## src/rtl/i2c_pkg.sv

```systemverilog
// i2c_pkg: shared types and constants for the I2C byte master.
//   i2c_state_t : sequencer state encoding
//   SEL_*       : {sel_ack, sel_dir} codes driven to the SDA selector
package i2c_pkg;

   typedef enum logic [3:0] {
      IDLE,
      START,
      ADDR,
      AACK,
      WRITE,
      WACK,
      READ,
      RACK,
      STOP
   } i2c_state_t;

   localparam logic [1:0] SEL_M_DATA = 2'b00;  // master drives data bit
   localparam logic [1:0] SEL_S_DATA = 2'b01;  // slave drives data bit
   localparam logic [1:0] SEL_M_ACK  = 2'b10;  // master drives ack bit
   localparam logic [1:0] SEL_S_ACK  = 2'b11;  // slave drives ack bit

endpackage

```

## src/rtl/i2c_quarter_timer.sv

```systemverilog
// i2c_quarter_timer: divides clk into SCL quarter periods.
//   clk, rst        : system clock, async active-high reset
//   en_i            : count enable; when low the prescaler and quarter index hold at 0
//   tick_o          : last clk of the current quarter
//   pre_tick_o      : second-to-last clk of the current quarter
//   q_o             : quarter index 0..3 within the bit
//   last_q2_clk_o   : last clk of quarter 2 (input sampling point)
module i2c_quarter_timer #(
   parameter int unsigned CLK_DIV = 250
) (
   input  logic       clk,
   input  logic       rst,
   input  logic       en_i,
   output logic       tick_o,
   output logic       pre_tick_o,
   output logic [1:0] q_o,
   output logic       last_q2_clk_o
);

   localparam int CW = (CLK_DIV > 1) ? $clog2(CLK_DIV) : 1;

   logic [CW-1:0] cnt_q;
   logic [1:0]    q_q;

   assign tick_o        = (cnt_q == CW'(CLK_DIV - 1));
   assign pre_tick_o    = (cnt_q == CW'(CLK_DIV - 2));
   assign q_o           = q_q;
   assign last_q2_clk_o = tick_o && (q_q == 2'd2);

   always_ff @(posedge clk or posedge rst) begin
      if (rst) begin
         cnt_q <= '0;
         q_q   <= '0;
      end else if (!en_i) begin
         cnt_q <= '0;
         q_q   <= '0;
      end else if (tick_o) begin
         cnt_q <= '0;
         q_q   <= q_q + 2'd1;
      end else begin
         cnt_q <= cnt_q + CW'(1);
      end
   end

endmodule

```

## src/rtl/i2c_byte_master.sv

```systemverilog
// i2c_byte_master: byte-level I2C master sequencer.
// Runs one command per transaction: START, {addr,rw}, nbytes data bytes, STOP.
// SDA itself lives in the downstream selector; this block drives its data,
// ack and phase-select inputs and generates SCL.
//   cmd_*        : command handshake (accepted only in IDLE)
//   wr_data/req  : write byte source; wr_data captured on the wr_req clk
//   rd_data/valid: received byte and its update strobe
//   done         : pulse on the last clk of STOP
//   nack_err     : sticky slave-NACK flag, cleared on the next accept
//   scl          : bus clock
//   sda_dout/din : master-driven / slave-driven data bit
//   master_ack   : ack bit driven by master (0 = ACK)
//   slave_ack    : ack bit from slave (0 = ACK)
//   sel_ack/dir  : selector phase select
module i2c_byte_master
   import i2c_pkg::*;
#(
   parameter int unsigned CLK_DIV = 250,
   parameter int unsigned NB_W    = 4
) (
   input  logic            clk,
   input  logic            rst,
   input  logic            cmd_valid,
   output logic            cmd_ready,
   input  logic [6:0]      cmd_addr,
   input  logic            cmd_rw,
   input  logic [NB_W-1:0] cmd_nbytes,
   input  logic [7:0]      wr_data,
   output logic            wr_req,
   output logic [7:0]      rd_data,
   output logic            rd_valid,
   output logic            done,
   output logic            nack_err,
   output logic            scl,
   output logic            sda_dout,
   input  logic            sda_din,
   output logic            master_ack,
   input  logic            slave_ack,
   output logic            sel_ack,
   output logic            sel_dir
);

   i2c_state_t      state_q;
   logic            scl_q, sda_q, mack_q, ack_q, rw_q;
   logic [1:0]      sel_q;
   logic [7:0]      shift_q, rd_data_q;
   logic [2:0]      bit_q;
   logic [NB_W-1:0] bytes_q;
   logic            rd_valid_q, wr_req_q, done_q, nack_q;

   logic       tick, pre_tick, last_q2;
   logic [1:0] q;
   logic       bit_end;

   i2c_quarter_timer #(.CLK_DIV(CLK_DIV)) u_timer (
      .clk          (clk),
      .rst          (rst),
      .en_i         (state_q != IDLE),
      .tick_o       (tick),
      .pre_tick_o   (pre_tick),
      .q_o          (q),
      .last_q2_clk_o(last_q2)
   );

   assign bit_end = tick && (q == 2'd3);

   always_ff @(posedge clk or posedge rst) begin
      if (rst) begin
         state_q    <= IDLE;
         scl_q      <= 1'b1;
         sda_q      <= 1'b1;
         sel_q      <= SEL_M_DATA;
         mack_q     <= 1'b1;
         ack_q      <= 1'b0;
         rw_q       <= 1'b0;
         shift_q    <= '0;
         rd_data_q  <= '0;
         bit_q      <= '0;
         bytes_q    <= '0;
         rd_valid_q <= 1'b0;
         wr_req_q   <= 1'b0;
         done_q     <= 1'b0;
         nack_q     <= 1'b0;
      end else begin
         rd_valid_q <= 1'b0;
         wr_req_q   <= 1'b0;
         done_q     <= 1'b0;
         if (state_q == IDLE) begin
            if (cmd_valid) begin
               shift_q <= {cmd_addr, cmd_rw};
               rw_q    <= cmd_rw;
               bytes_q <= cmd_nbytes;
               nack_q  <= 1'b0;
               bit_q   <= '0;
               state_q <= START;
            end
         end else begin
            // Write byte arrives on the wr_req clk, so its MSB reaches SDA
            // one clk into q0 while SCL is still low.
            if (wr_req_q) begin
               shift_q <= wr_data;
               sda_q   <= wr_data[7];
            end
            if (last_q2) begin
               if (state_q == READ) begin
                  shift_q <= {shift_q[6:0], sda_din};
                  if (bit_q == 3'd7) begin
                     rd_data_q  <= {shift_q[6:0], sda_din};
                     rd_valid_q <= 1'b1;
                  end
               end
               if (state_q inside {AACK, WACK}) ack_q <= slave_ack;
            end
            // q2 entry: SCL rises; START/STOP move SDA here with SCL high.
            if (tick && q == 2'd1) begin
               scl_q <= 1'b1;
               if (state_q == START) sda_q <= 1'b0;
               if (state_q == STOP)  sda_q <= 1'b1;
            end
            // done registered one clk early so it lands on the bit's last clk
            if (state_q == STOP && q == 2'd3 && pre_tick) done_q <= 1'b1;
            if (bit_end) begin
               // defaults for the next bit's q0
               scl_q  <= 1'b0;
               sda_q  <= 1'b1;
               sel_q  <= SEL_M_DATA;
               mack_q <= 1'b1;
               case (state_q)
                  START: begin
                     state_q <= ADDR;
                     sda_q   <= shift_q[7];
                  end
                  ADDR, WRITE: begin
                     if (bit_q == 3'd7) begin
                        state_q <= (state_q == ADDR) ? AACK : WACK;
                        sel_q   <= SEL_S_ACK;
                        bit_q   <= '0;
                     end else begin
                        bit_q   <= bit_q + 3'd1;
                        shift_q <= {shift_q[6:0], 1'b0};
                        sda_q   <= shift_q[6];
                     end
                  end
                  AACK: begin
                     if (ack_q) begin
                        nack_q  <= 1'b1;
                        state_q <= STOP;
                        sda_q   <= 1'b0;
                     end else if (bytes_q == '0) begin
                        state_q <= STOP;
                        sda_q   <= 1'b0;
                     end else if (rw_q) begin
                        state_q <= READ;
                        sel_q   <= SEL_S_DATA;
                     end else begin
                        state_q  <= WRITE;
                        wr_req_q <= 1'b1;
                     end
                  end
                  WACK: begin
                     if (ack_q) begin
                        nack_q  <= 1'b1;
                        state_q <= STOP;
                        sda_q   <= 1'b0;
                     end else begin
                        bytes_q <= bytes_q - NB_W'(1);
                        if (bytes_q != NB_W'(1)) begin
                           state_q  <= WRITE;
                           wr_req_q <= 1'b1;
                        end else begin
                           state_q <= STOP;
                           sda_q   <= 1'b0;
                        end
                     end
                  end
                  READ: begin
                     if (bit_q == 3'd7) begin
                        state_q <= RACK;
                        sel_q   <= SEL_M_ACK;
                        mack_q  <= (bytes_q > NB_W'(1)) ? 1'b0 : 1'b1;
                        bit_q   <= '0;
                     end else begin
                        bit_q <= bit_q + 3'd1;
                        sel_q <= SEL_S_DATA;
                     end
                  end
                  RACK: begin
                     bytes_q <= bytes_q - NB_W'(1);
                     if (bytes_q != NB_W'(1)) begin
                        state_q <= READ;
                        sel_q   <= SEL_S_DATA;
                     end else begin
                        state_q <= STOP;
                        sda_q   <= 1'b0;
                     end
                  end
                  STOP: begin
                     state_q <= IDLE;
                     scl_q   <= 1'b1;
                  end
                  default: state_q <= IDLE;
               endcase
            end
         end
      end
   end

   assign cmd_ready  = (state_q == IDLE);
   assign wr_req     = wr_req_q;
   assign rd_data    = rd_data_q;
   assign rd_valid   = rd_valid_q;
   assign done       = done_q;
   assign nack_err   = nack_q;
   assign scl        = scl_q;
   assign sda_dout   = sda_q;
   assign master_ack = mack_q;
   assign sel_ack    = sel_q[1];
   assign sel_dir    = sel_q[0];

endmodule
```

## config.mk

```make
export PLATFORM = ihp-sg13g2
export DESIGN_NAME = i2c_byte_master
export DESIGN_NICKNAME = d
export VERILOG_FILES = /design/src/rtl/i2c_pkg.sv /design/src/rtl/i2c_quarter_timer.sv /design/src/rtl/i2c_byte_master.sv
export SDC_FILE = /design/constraint.sdc
export NUM_CORES = 1
export LEC_CHECK = 0
export BUFFER_PORTS_ARGS = -buffer_cell sg13g2_buf_2
export CAP_MARGIN = 20
export CORE_MARGIN = 22
export CORE_UTILIZATION = 52
export DETAILED_ROUTE_END_ITERATION = 10
export GPL_TIMING_DRIVEN = 0
export PLACE_DENSITY = 0.78
export SYNTH_ARGS = -nofsm -noshare
export SYNTH_HDL_FRONTEND = slang
export SYNTH_HIERARCHICAL = 1
export SYNTH_SLANG_ARGS = --single-unit
```

## constraint.sdc

```tcl
create_clock -name clk -period 1.55 [get_ports clk]
set_clock_uncertainty 0.05 [all_clocks]
set_input_delay 0.2325 -clock clk [delete_from_list [all_inputs] [get_ports clk]]
set_output_delay 0.2325 -clock clk [all_outputs]
set_load 0.03 [all_outputs]
```

Word level (Yosys, flattened, before mapping)

Index checks and enable logic that the tools add are counted.

Register bits after elaboration: 48
Output and inout port bits: 18

Reductions and logical operators: 27
$add $sub $neg: 4
Multiplexer cells: 76
Bitwise gates (word level): 1
Equal/unequal tests: 20
$lt $le $gt $ge: 1

Operators by type and width:

| kind                | count |
|---|---|
| $mux 8              | 10 |
| $mux 4              | 14 |
| $mux 1              | 36 |
| $pmux 4 s6          | 1 |
| $mux 3              | 6 |
| $eq 4x3->1 const B  | 4 |
| $eq 8x8->1 const B  | 2 |
| $reduce_and 4->1    | 4 |
| $reduce_bool 2->1   | 6 |
| $mux 2              | 5 |
| $add 8x1->8 const B | 1 |
| $eq 4x2->1 const B  | 2 |
| $logic_not 4->1     | 2 |
| $pmux 2 s4          | 1 |
| $pmux 4 s2          | 1 |
| $ne 3x3->1 const B  | 2 |
| $reduce_and 2->1    | 3 |
| $reduce_and 3->1    | 2 |
| $logic_and 1x1->1   | 5 |
| $pmux 1 s5          | 1 |
| $eq 2x2->1 const B  | 2 |
| $eq 4x1->1 const B  | 1 |
| $eq 4x4->1 const B  | 1 |
| $gt 4x1->1 const B  | 1 |
| 14 further kinds    | 16 |

Longest topological paths before layout

Gate-level depths: netlist of the first run.

Depth in word-level cells: 7
Mapped depth: 11
Depth with buffers taken out: 8

Hierarchy

Netlist of the first run, hierarchy kept.

Modules (own cells, without submodules):

| module            | area an instance (um2) | cells each | instances |
|---|---|---|---|
| i2c_byte_master   | 4161.7                 | 269        | 1 |
| i2c_quarter_timer | 958.0                  | 58         | 1 |

Least setup slack after synthesis of the first run

OpenSTA, ideal clock, no wires.

Kind: register -> register
Start point: register u_timer.cnt_q[3]
End point: register bytes_q[0]
Setup slack: -100 ps
Path buffers: 2
Cell stages (with the launch flop): 11
Arrival: 1477 ps
Path through: dfrbpq_1 -> and4_2 -> nand3_1 -> inv_1 -> nand3_1 -> buf_1 -> nor3_1 -> a21o_1 -> buf_2 -> mux2_1 -> a21oi_1

Word-level cells in the longest chain between the ends: 4

RTL lines:

| what                        | line                    | source |
|---|---|---|
| start: declaration          | i2c_quarter_timer.sv:22 | `logic [CW-1:0] cnt_q;` |
| start signal: assignment    | i2c_quarter_timer.sv:41 | `cnt_q <= cnt_q + CW'(1);` |
| $eq 8x8->1                  | i2c_quarter_timer.sv:25 | `assign tick_o = (cnt_q == CW'(CLK_DIV - 1));` |
| net tick                    | i2c_byte_master.sv:51   | `logic tick, pre_tick, last_q2;` |
| $logic_and 1x1->1           | i2c_byte_master.sv:65   | `assign bit_end = tick && (q == 2'd3);` |
| $reduce_bool 2->1 (no line) | --                      |  |
| $reduce_and 4->1 (no line)  | --                      |  |
| end signal: assignment      | i2c_byte_master.sv:92   | `bytes_q <= cmd_nbytes;` |
| end signal: assignment      | i2c_byte_master.sv:166  | `bytes_q <= bytes_q - NB_W'(1);` |
| end signal: assignment      | i2c_byte_master.sv:188  | `bytes_q <= bytes_q - NB_W'(1);` |
| end: declaration            | i2c_byte_master.sv:48   | `logic [NB_W-1:0] bytes_q;` |

The timed path passes the listed nets, and every way through them passes these cells.
A chain may end at the register's enable or synchronous reset.

Worst setup path after layout of the first run

Start point: register u_timer.cnt_q[3]
End point: register shift_q[1]

Word-level cells in the longest chain between the ends: 7
Elaborated cells between the ends (all ways): 8

RTL lines:

| what                   | line                    | source |
|---|---|---|
| $eq 8x8->1 (*)         | i2c_quarter_timer.sv:25 |  |
| $logic_and 1x1->1 (*)  | i2c_quarter_timer.sv:28 | `assign last_q2_clk_o = tick_o && (q_q == 2'd2);` |
| net last_q2            | i2c_byte_master.sv:51   |  |
| $mux 8 (*)             | i2c_byte_master.sv:104  | `if (last_q2) begin` |
| $mux 8                 | i2c_byte_master.sv:134  | `if (bit_q == 3'd7) begin` |
| $mux 8                 | i2c_byte_master.sv:128  | `case (state_q)` |
| $mux 8 (*)             | i2c_byte_master.sv:122  | `if (bit_end) begin` |
| $mux 8 (*)             | i2c_byte_master.sv:88   | `if (state_q == IDLE) begin` |
| end signal: assignment | i2c_byte_master.sv:90   | `shift_q <= {cmd_addr, cmd_rw};` |
| end signal: assignment | i2c_byte_master.sv:101  | `shift_q <= wr_data;` |
| end signal: assignment | i2c_byte_master.sv:140  | `shift_q <= {shift_q[6:0], 1'b0};` |
| end: declaration       | i2c_byte_master.sv:46   | `logic [7:0] shift_q, rd_data_q;` |

Mark *: on every way through the listed nets, which the timed path passes. The rest lies on a longest branch.

==> impl_results.md, run 1 <==
* Delay of the slowest critical-path stage at 190 ps
* DR vias/cell at 6.45
* RD Place Congestion at 0.487
* Routed WL at 11,100 µm
* Seq/Total Area, Yosys at 45.9%
* MaxCap Viol Count at 0
* Synth top cells by count: dfrbpq_1, o21ai_1, nand2_1, inv_1, nand3_1
* Leading post-synthesis cells by cell area: dfrbpq_1, mux2_1, o21ai_1, nand2_1, nand3_1
* CP required at 1610 ps
* DR WL Metal3 at 5130 µm
* First-pass GRT wire length at 17,300 µm
* Area occupied by multi-input gates at 2520 µm²
* Setup slack after layout at -84.4 ps
* Crit Path Max Fanout at 6
* Final Hold Fails at 0
* Share of cells above drive strength 1 at 20.8%
* Max Slew Vio Count at 0
* Initial Util at 52.7%
* RSZ-0062 raised after global routing: yes
* Fin crit share at 105%
* Crit-path cells: and4_2 > nand3_1 > buf_1 > nor3_2 > buf_1 > nand3_1 > buf_4 > nand4_1 > nand3_1 > o21ai_1
* Area of the mapped netlist at 5120 µm²
* Net count after synthesis at 352
* Post-synthesis cell type count at 33
* Switching part of the total at 32.0%
* Leakage at 256 nW
* Pwr Total at 4.28 mW
* Final Util at 63.4%
* Core Region at 9720 µm²
* CP arrival at 1690 ps
* Rel. slew slack at 81.4%
* Hold_buf cts at 0
* Total grt overflow at 0
* Die height at 143 µm
* Synth Instances at 327
* Warnings from Yosys at 4
* Number of global-route vias before repair at 2,761
* Reg clk slew, reported paths at 50 ps
* Initial DRT Pass Iterations at 4
* Initial antenna violation count at 0
* Area Growth Syn to Fin at 20.3%
* CTS H-tree lvls at 3
* DIE WIDTH at 143 µm
* Clock latency on the worst-skew pair at 240 ps
* Share of the synthesized area in the top cell type at 45.9%
* Slowest-stage cell, CP: dfrbpq_2
* Combinational Power Share at 36.4%
* PwrDens at 695 nW/µm²
* Placed standard-cell area at 5670 µm²
* Synth area leader: dfrbpq_1
* # port buffers at 41
* Clk root buf: buf_4
* N_taps at 0
* CP most frequent cell: nand3_1
* Max Clock Freq at 612 MHz
* Placement Rows at 26
* # nets final at 454
* Hold crit path type: in2reg
* Psw at 1.37 mW
* Post-route cell area at 6160 µm²
* Iter 0 DRT Violations at 142
* Wire length on Metal2 at 5270 µm
* Inserted Clock Buffers at 9
* Synth Flop Type: dfrbpq_1
* Largest net degree at the start of global routing at 9
* Worst Hold Slack at 145 ps
* Crit end category: register
* Routed WL per cell at 26.0 µm
* Critical path type: reg2reg
* Hpwl dp at 8290 µm
* Status: finished with violations
* DRC Markers at 0
* Mapped Avg Cell Area at 15.7 µm²
* Clock power share at 11.3%
* Routed vias at 2,755
* Number of nets still failing antenna checks after routing at 0
* Slew @ Worst Pin at 467 ps
* Max-fanout violation count at 0
* Failing checks: negative setup slack
* Global-route total usage across every layer at 7.64%
* Total negative setup slack at -453 ps
* Highest routed metal layer: Metal4
* Crit start category: register
* Internal power at 2.91 mW
* CTS tree: built
* # diodes at 0
* Metal4 WL at 722 µm
* Most frequent cell after synthesis: dfrbpq_1
* Filler cell count in the final layout at 510
* Ports at 43
* VDD IR-drop max at 7.06 mV
* Overall die area at 20,500 µm²
* CTS Sinks at 48
* Number of synthesized register bits at 48
* Fraction of power consumed by sequential logic at 52.4%
* Fin crit period at 1630 ps
* CTS max path bufs at 2
* # setup viols final at 12
* FF+latch area at 2360 µm²
[timing repair]
item	CTS	global route
setup endpoints to repair	34	25
setup buffers	23	10
pin swaps	11	16
gates resized for setup	18	15
[power by group through the flow]
stage	registers (mW)	clock network (mW)	logic (mW)
after detailed placement	2.25	0	1.44
after CTS	2.24	0.495	1.49
after global routing	2.26	0.533	1.70
after global placement	2.24	0	1.33
final	2.24	0.483	1.56
after floorplan	2.20	0	1.06
[registers in the layout, indices dropped and copies added, names as in the netlist]
register and cells:
done 1, rw_q 1, shift_q 8, sel_q 2, ack_q 1, master_ack 1
bytes_q 4, bit_q 3, rd_valid 1, wr_req 1, scl 1, rd_data 8
nack_err 1, state_q 4, sda_dout 1, u_timer/q_o 2, u_timer/cnt_q 8
[worst paths after layout]
path | slack, ps | depth (start not counted) | to | start
hold reg to reg | 240 | 2 | rd_data[5] | rd_data[5]
setup reg to reg | -80 | 10 | shift_q[1] | u_timer/cnt_q[3]
hold / removal | 150 | 2 | ack_q | slave_ack
min in group asynchronous | 190 | 2 | u_timer/cnt_q[6] | rst
setup / recovery | -80 | 10 | shift_q[1] | u_timer/cnt_q[3]
max in group asynchronous | 610 | 5 | rd_data[0] | rst
[per-layer routing]
metal	global-route usage, %	vias up
Metal3	12.1	113
Metal2	19.1	1258
Metal1	-	1384
Metal4	0.281	0
Metal5	0	-
[critical path, delay by kind of cell, from the launching register on]
kind            cells  cell delay [ps]
simple gates        6              800
buf+inv             3              340
flops               1              190
compound gates      1              110
[cell usage in the layout (no fill, tap or decap), types with 2 or more instances in the layout]
| master | count |
|---|---|
| buf_2 | 46 |
| buf_1 | 51 |
| o21ai_1 | 33 |
| mux2_1 | 20 |
| xor2_1 | 3 |
| nand2_1 | 30 |
| nor2b_2 | 2 |
| xnor2_1 | 5 |
| nand4_1 | 6 |
| dfrbpq_1 | 43 |
| buf_8 | 4 |
| nor2_1 | 15 |
| nor2b_1 | 7 |
| a221oi_1 | 6 |
| dfrbpq_2 | 5 |
| and3_1 | 4 |
| a21oi_1 | 13 |
| nor4_2 | 3 |
| or2_1 | 3 |
| nand3_1 | 21 |
| inv_1 | 23 |
| buf_4 | 15 |
| a21oi_2 | 2 |
| a21o_1 | 5 |
| and2_1 | 6 |
| nor3_1 | 11 |
| and3_2 | 2 |
| a22oi_1 | 13 |
| nor3_2 | 3 |
| nor4_1 | 2 |
| inv_2 | 2 |
| nand2b_1 | 14 |
[logic make-up (layout without fill, tap and decap cells)]
group	after synthesis	after routing	share of synthesized area, %
xor+xnor	8	8	2.27
flops	48	48	45.9
compound gates	73	73	14.4
simple gates	136	136	24.2
mux	20	20	7.09
buf+inv	42	142	6.02
[through the flow]
stage          cells  setup WS (ps)
2_1_floorplan    327           10.4
4_1_cts          420          -23.7
6_report         427          -84.4
3_5_place_dp     390           -574
3_3_place_gp     368           -281
5_1_grt          427           -180
[cell type report]
type	count	share of cell area, %
timing repair buffer	94	14.1
buffer	14	2.36
clock buffer	9	2.12
sequential	48	38.3
multi-input combinational	237	40.8
inverter	25	2.27
Power figures use the tool's default switching activity.
==> run 2, diff against run 1 <==
--- a/config.mk
+++ b/config.mk
@@ -7,11 +7,13 @@
 export LEC_CHECK = 0
 export BUFFER_PORTS_ARGS = -buffer_cell sg13g2_buf_2
 export CAP_MARGIN = 20
+export CELL_PAD_IN_SITES_DETAIL_PLACEMENT = 1
+export CELL_PAD_IN_SITES_GLOBAL_PLACEMENT = 2
 export CORE_MARGIN = 22
-export CORE_UTILIZATION = 52
+export CORE_UTILIZATION = 34
 export DETAILED_ROUTE_END_ITERATION = 10
 export GPL_TIMING_DRIVEN = 0
-export PLACE_DENSITY = 0.78
+export PLACE_DENSITY = 0.77
 export SYNTH_ARGS = -nofsm -noshare
 export SYNTH_HDL_FRONTEND = slang
 export SYNTH_HIERARCHICAL = 1
==> run 2 against run 1 <==
  * The flow still finishes with violations (negative setup slack)
  * Sequential share of layout area hardly changed
  * Power is 2.4% higher
  * First-iteration DRC count is 23% lower
  * Routed wire length is 14% higher
  * Utilization is 22 points lower
  * Combinational power is 6% higher
  * Worst setup slack better by 68 ps
  * Via count is 2.6% lower
  * Hold slack worse by 0.58 ps
  * Largest cell class unchanged
  * Largest power group unchanged
  * Highest routed layer unchanged
==> impl_results.md, run 2 (same netlist as run 1, synthesis figures left out) <==
* Global-route total usage across every layer at 6.19%
* Total grt overflow at 0
* Die height at 167 µm
* Routed WL per cell at 29.3 µm
* Max Slew Vio Count at 0
* Routed vias at 2,683
* CP arrival at 1620 ps
* First-pass GRT wire length at 19,600 µm
* Slew @ Worst Pin at 540 ps
* Post-route cell area at 6160 µm²
* Failing checks: negative setup slack
* CTS Sinks at 48
* # port buffers at 41
* Overall die area at 27,800 µm²
* Inserted Clock Buffers at 9
* Hold path endpoint: bytes_q[0]
* MaxCap Viol Count at 0
* # setup viols final at 3
* VDD IR-drop max at 5.31 mV
* Fin crit period at 1570 ps
* CTS H-tree lvls at 3
* Max-fanout violation count at 0
* Crit Path Max Fanout at 7
* N_taps at 0
* # nets final at 460
* Share of cells above drive strength 1 at 19.9%
* Initial DRT Pass Iterations at 4
* Hold_buf cts at 0
* Placement Rows at 32
* RSZ-0062 raised after global routing: yes
* Max Clock Freq at 639 MHz
* Clk root buf: buf_4
* Worst R2R Path Depth at 11
* CP required at 1610 ps
* Critical path type: reg2reg
* # diodes at 0
* Hpwl dp at 9780 µm
* Clock latency on the worst-skew pair at 240 ps
* Worst r2r src: u_timer/cnt_q[0]
* Ports at 43
* Area Growth Syn to Fin at 20.2%
* Rel. slew slack at 78.5%
* DIE WIDTH at 167 µm
* Final Hold Fails at 0
* Status: finished with violations
* Crit end category: register
* HP Start: cmd_nbytes[0]
* Largest net degree at the start of global routing at 9
* FF-to-FF setup slack at -20 ps
* Routed WL at 12,700 µm
* PwrDens at 712 nW/µm²
* Hold crit path type: in2reg
* Final Util at 41.6%
* Fin crit share at 101%
* Core Region at 14,800 µm²
* Most frequent cells in the layout: buf_1, buf_2, dfrbpq_1, o21ai_1, nand2_1
* Iter 0 DRT Violations at 109
* Total negative setup slack at -40.8 ps
* Worst reg2reg path endpoint: shift_q[2]
* Number of global-route vias before repair at 2,903
* Pwr Total at 4.39 mW
* Leakage at 524 nW
* CTS max path bufs at 2
* Placed standard-cell area at 5660 µm²
* Number of nets still failing antenna checks after routing at 0
* Initial Util at 34.6%
* Setup slack after layout at -16.0 ps
* Leading cell type in the layout, fill and taps excluded: buf_1
* Initial antenna violation count at 0
* RD Place Congestion at 0.524
* Crit start category: register
* DRC Markers at 0
* CTS tree: built
* Cells on Worst Hold Path at 3
* Reg clk slew, reported paths at 50 ps
* DR vias/cell at 6.20
## run 2: timing repair
item                                    in CTS  in global routing
pin swaps                                   10                 18
endpoints found under the hold margin        0                  0
setup buffers                               33                  9
cloned                                       0                  0
gates resized for setup                     18                 10
endpoints found under the setup margin      43                 20
## run 2: routing by layer
layer,vias up,routed length [µm],global-route usage (%)
Metal1,1403,-,-
Metal2,1249,6760,15.5
Metal3,31,5750,9.88
Metal4,0,160,0
Metal5,-,0,0
## run 2: final cells by class
type	instances	area, µm²
sequential	48	2360
inverter	25	143
timing repair buffer	100	864
multi-input combinational	237	2510
clock buffer	9	131
buffer	14	145
fill	1082	8650
## run 2: how the worst max path moves through the flow
| stage | startpoint | cells after the start | end | slack (ps) |
|---|---|---|---|---|
| finish | u_timer/cnt_q[0] | 11 | shift_q[2] | -20 |
| global route | u_timer/cnt_q[0] | 11 | shift_q[3] | -130 |
| floorplan | u_timer/cnt_q[3] | 10 | bytes_q[0] | 10 |
| detailed placement | u_timer/cnt_q[0] | 10 | rd_data[1] | -680 |
| CTS | u_timer/cnt_q[3] | 10 | shift_q[2] | -30 |
| global placement | u_timer/cnt_q[3] | 7 | rd_data[0] | -430 |
## run 2: per-stage QoR
step                std cells  worst slack, ps  hold slack [ps]
floorplan                 327             10.4              218
global placement          368             -427              221
detailed placement        389             -679              228
CTS                       429            -29.3              128
global route              433             -128              123
finish                    433            -16.0              145
## run 2: worst max-delay path, cell delays in order, from the launching register on
cell and delay (ps):
dfrbpq_2 200, buf_8 80, nor2b_2 110, nand3_1 100
buf_4 110, inv_4 30, nand3_1 100, buf_4 130
or4_1 210, nand4_1 110, nand3_1 120, o21ai_1 100
## run 2: power by group
group	internal (mW)	total [mW]	switching, mW
Clock	0.214	0.492	0.278
Sequential	2.07	2.24	0.175
Combinational	0.681	1.65	0.968
Total	2.97	4.39	1.42
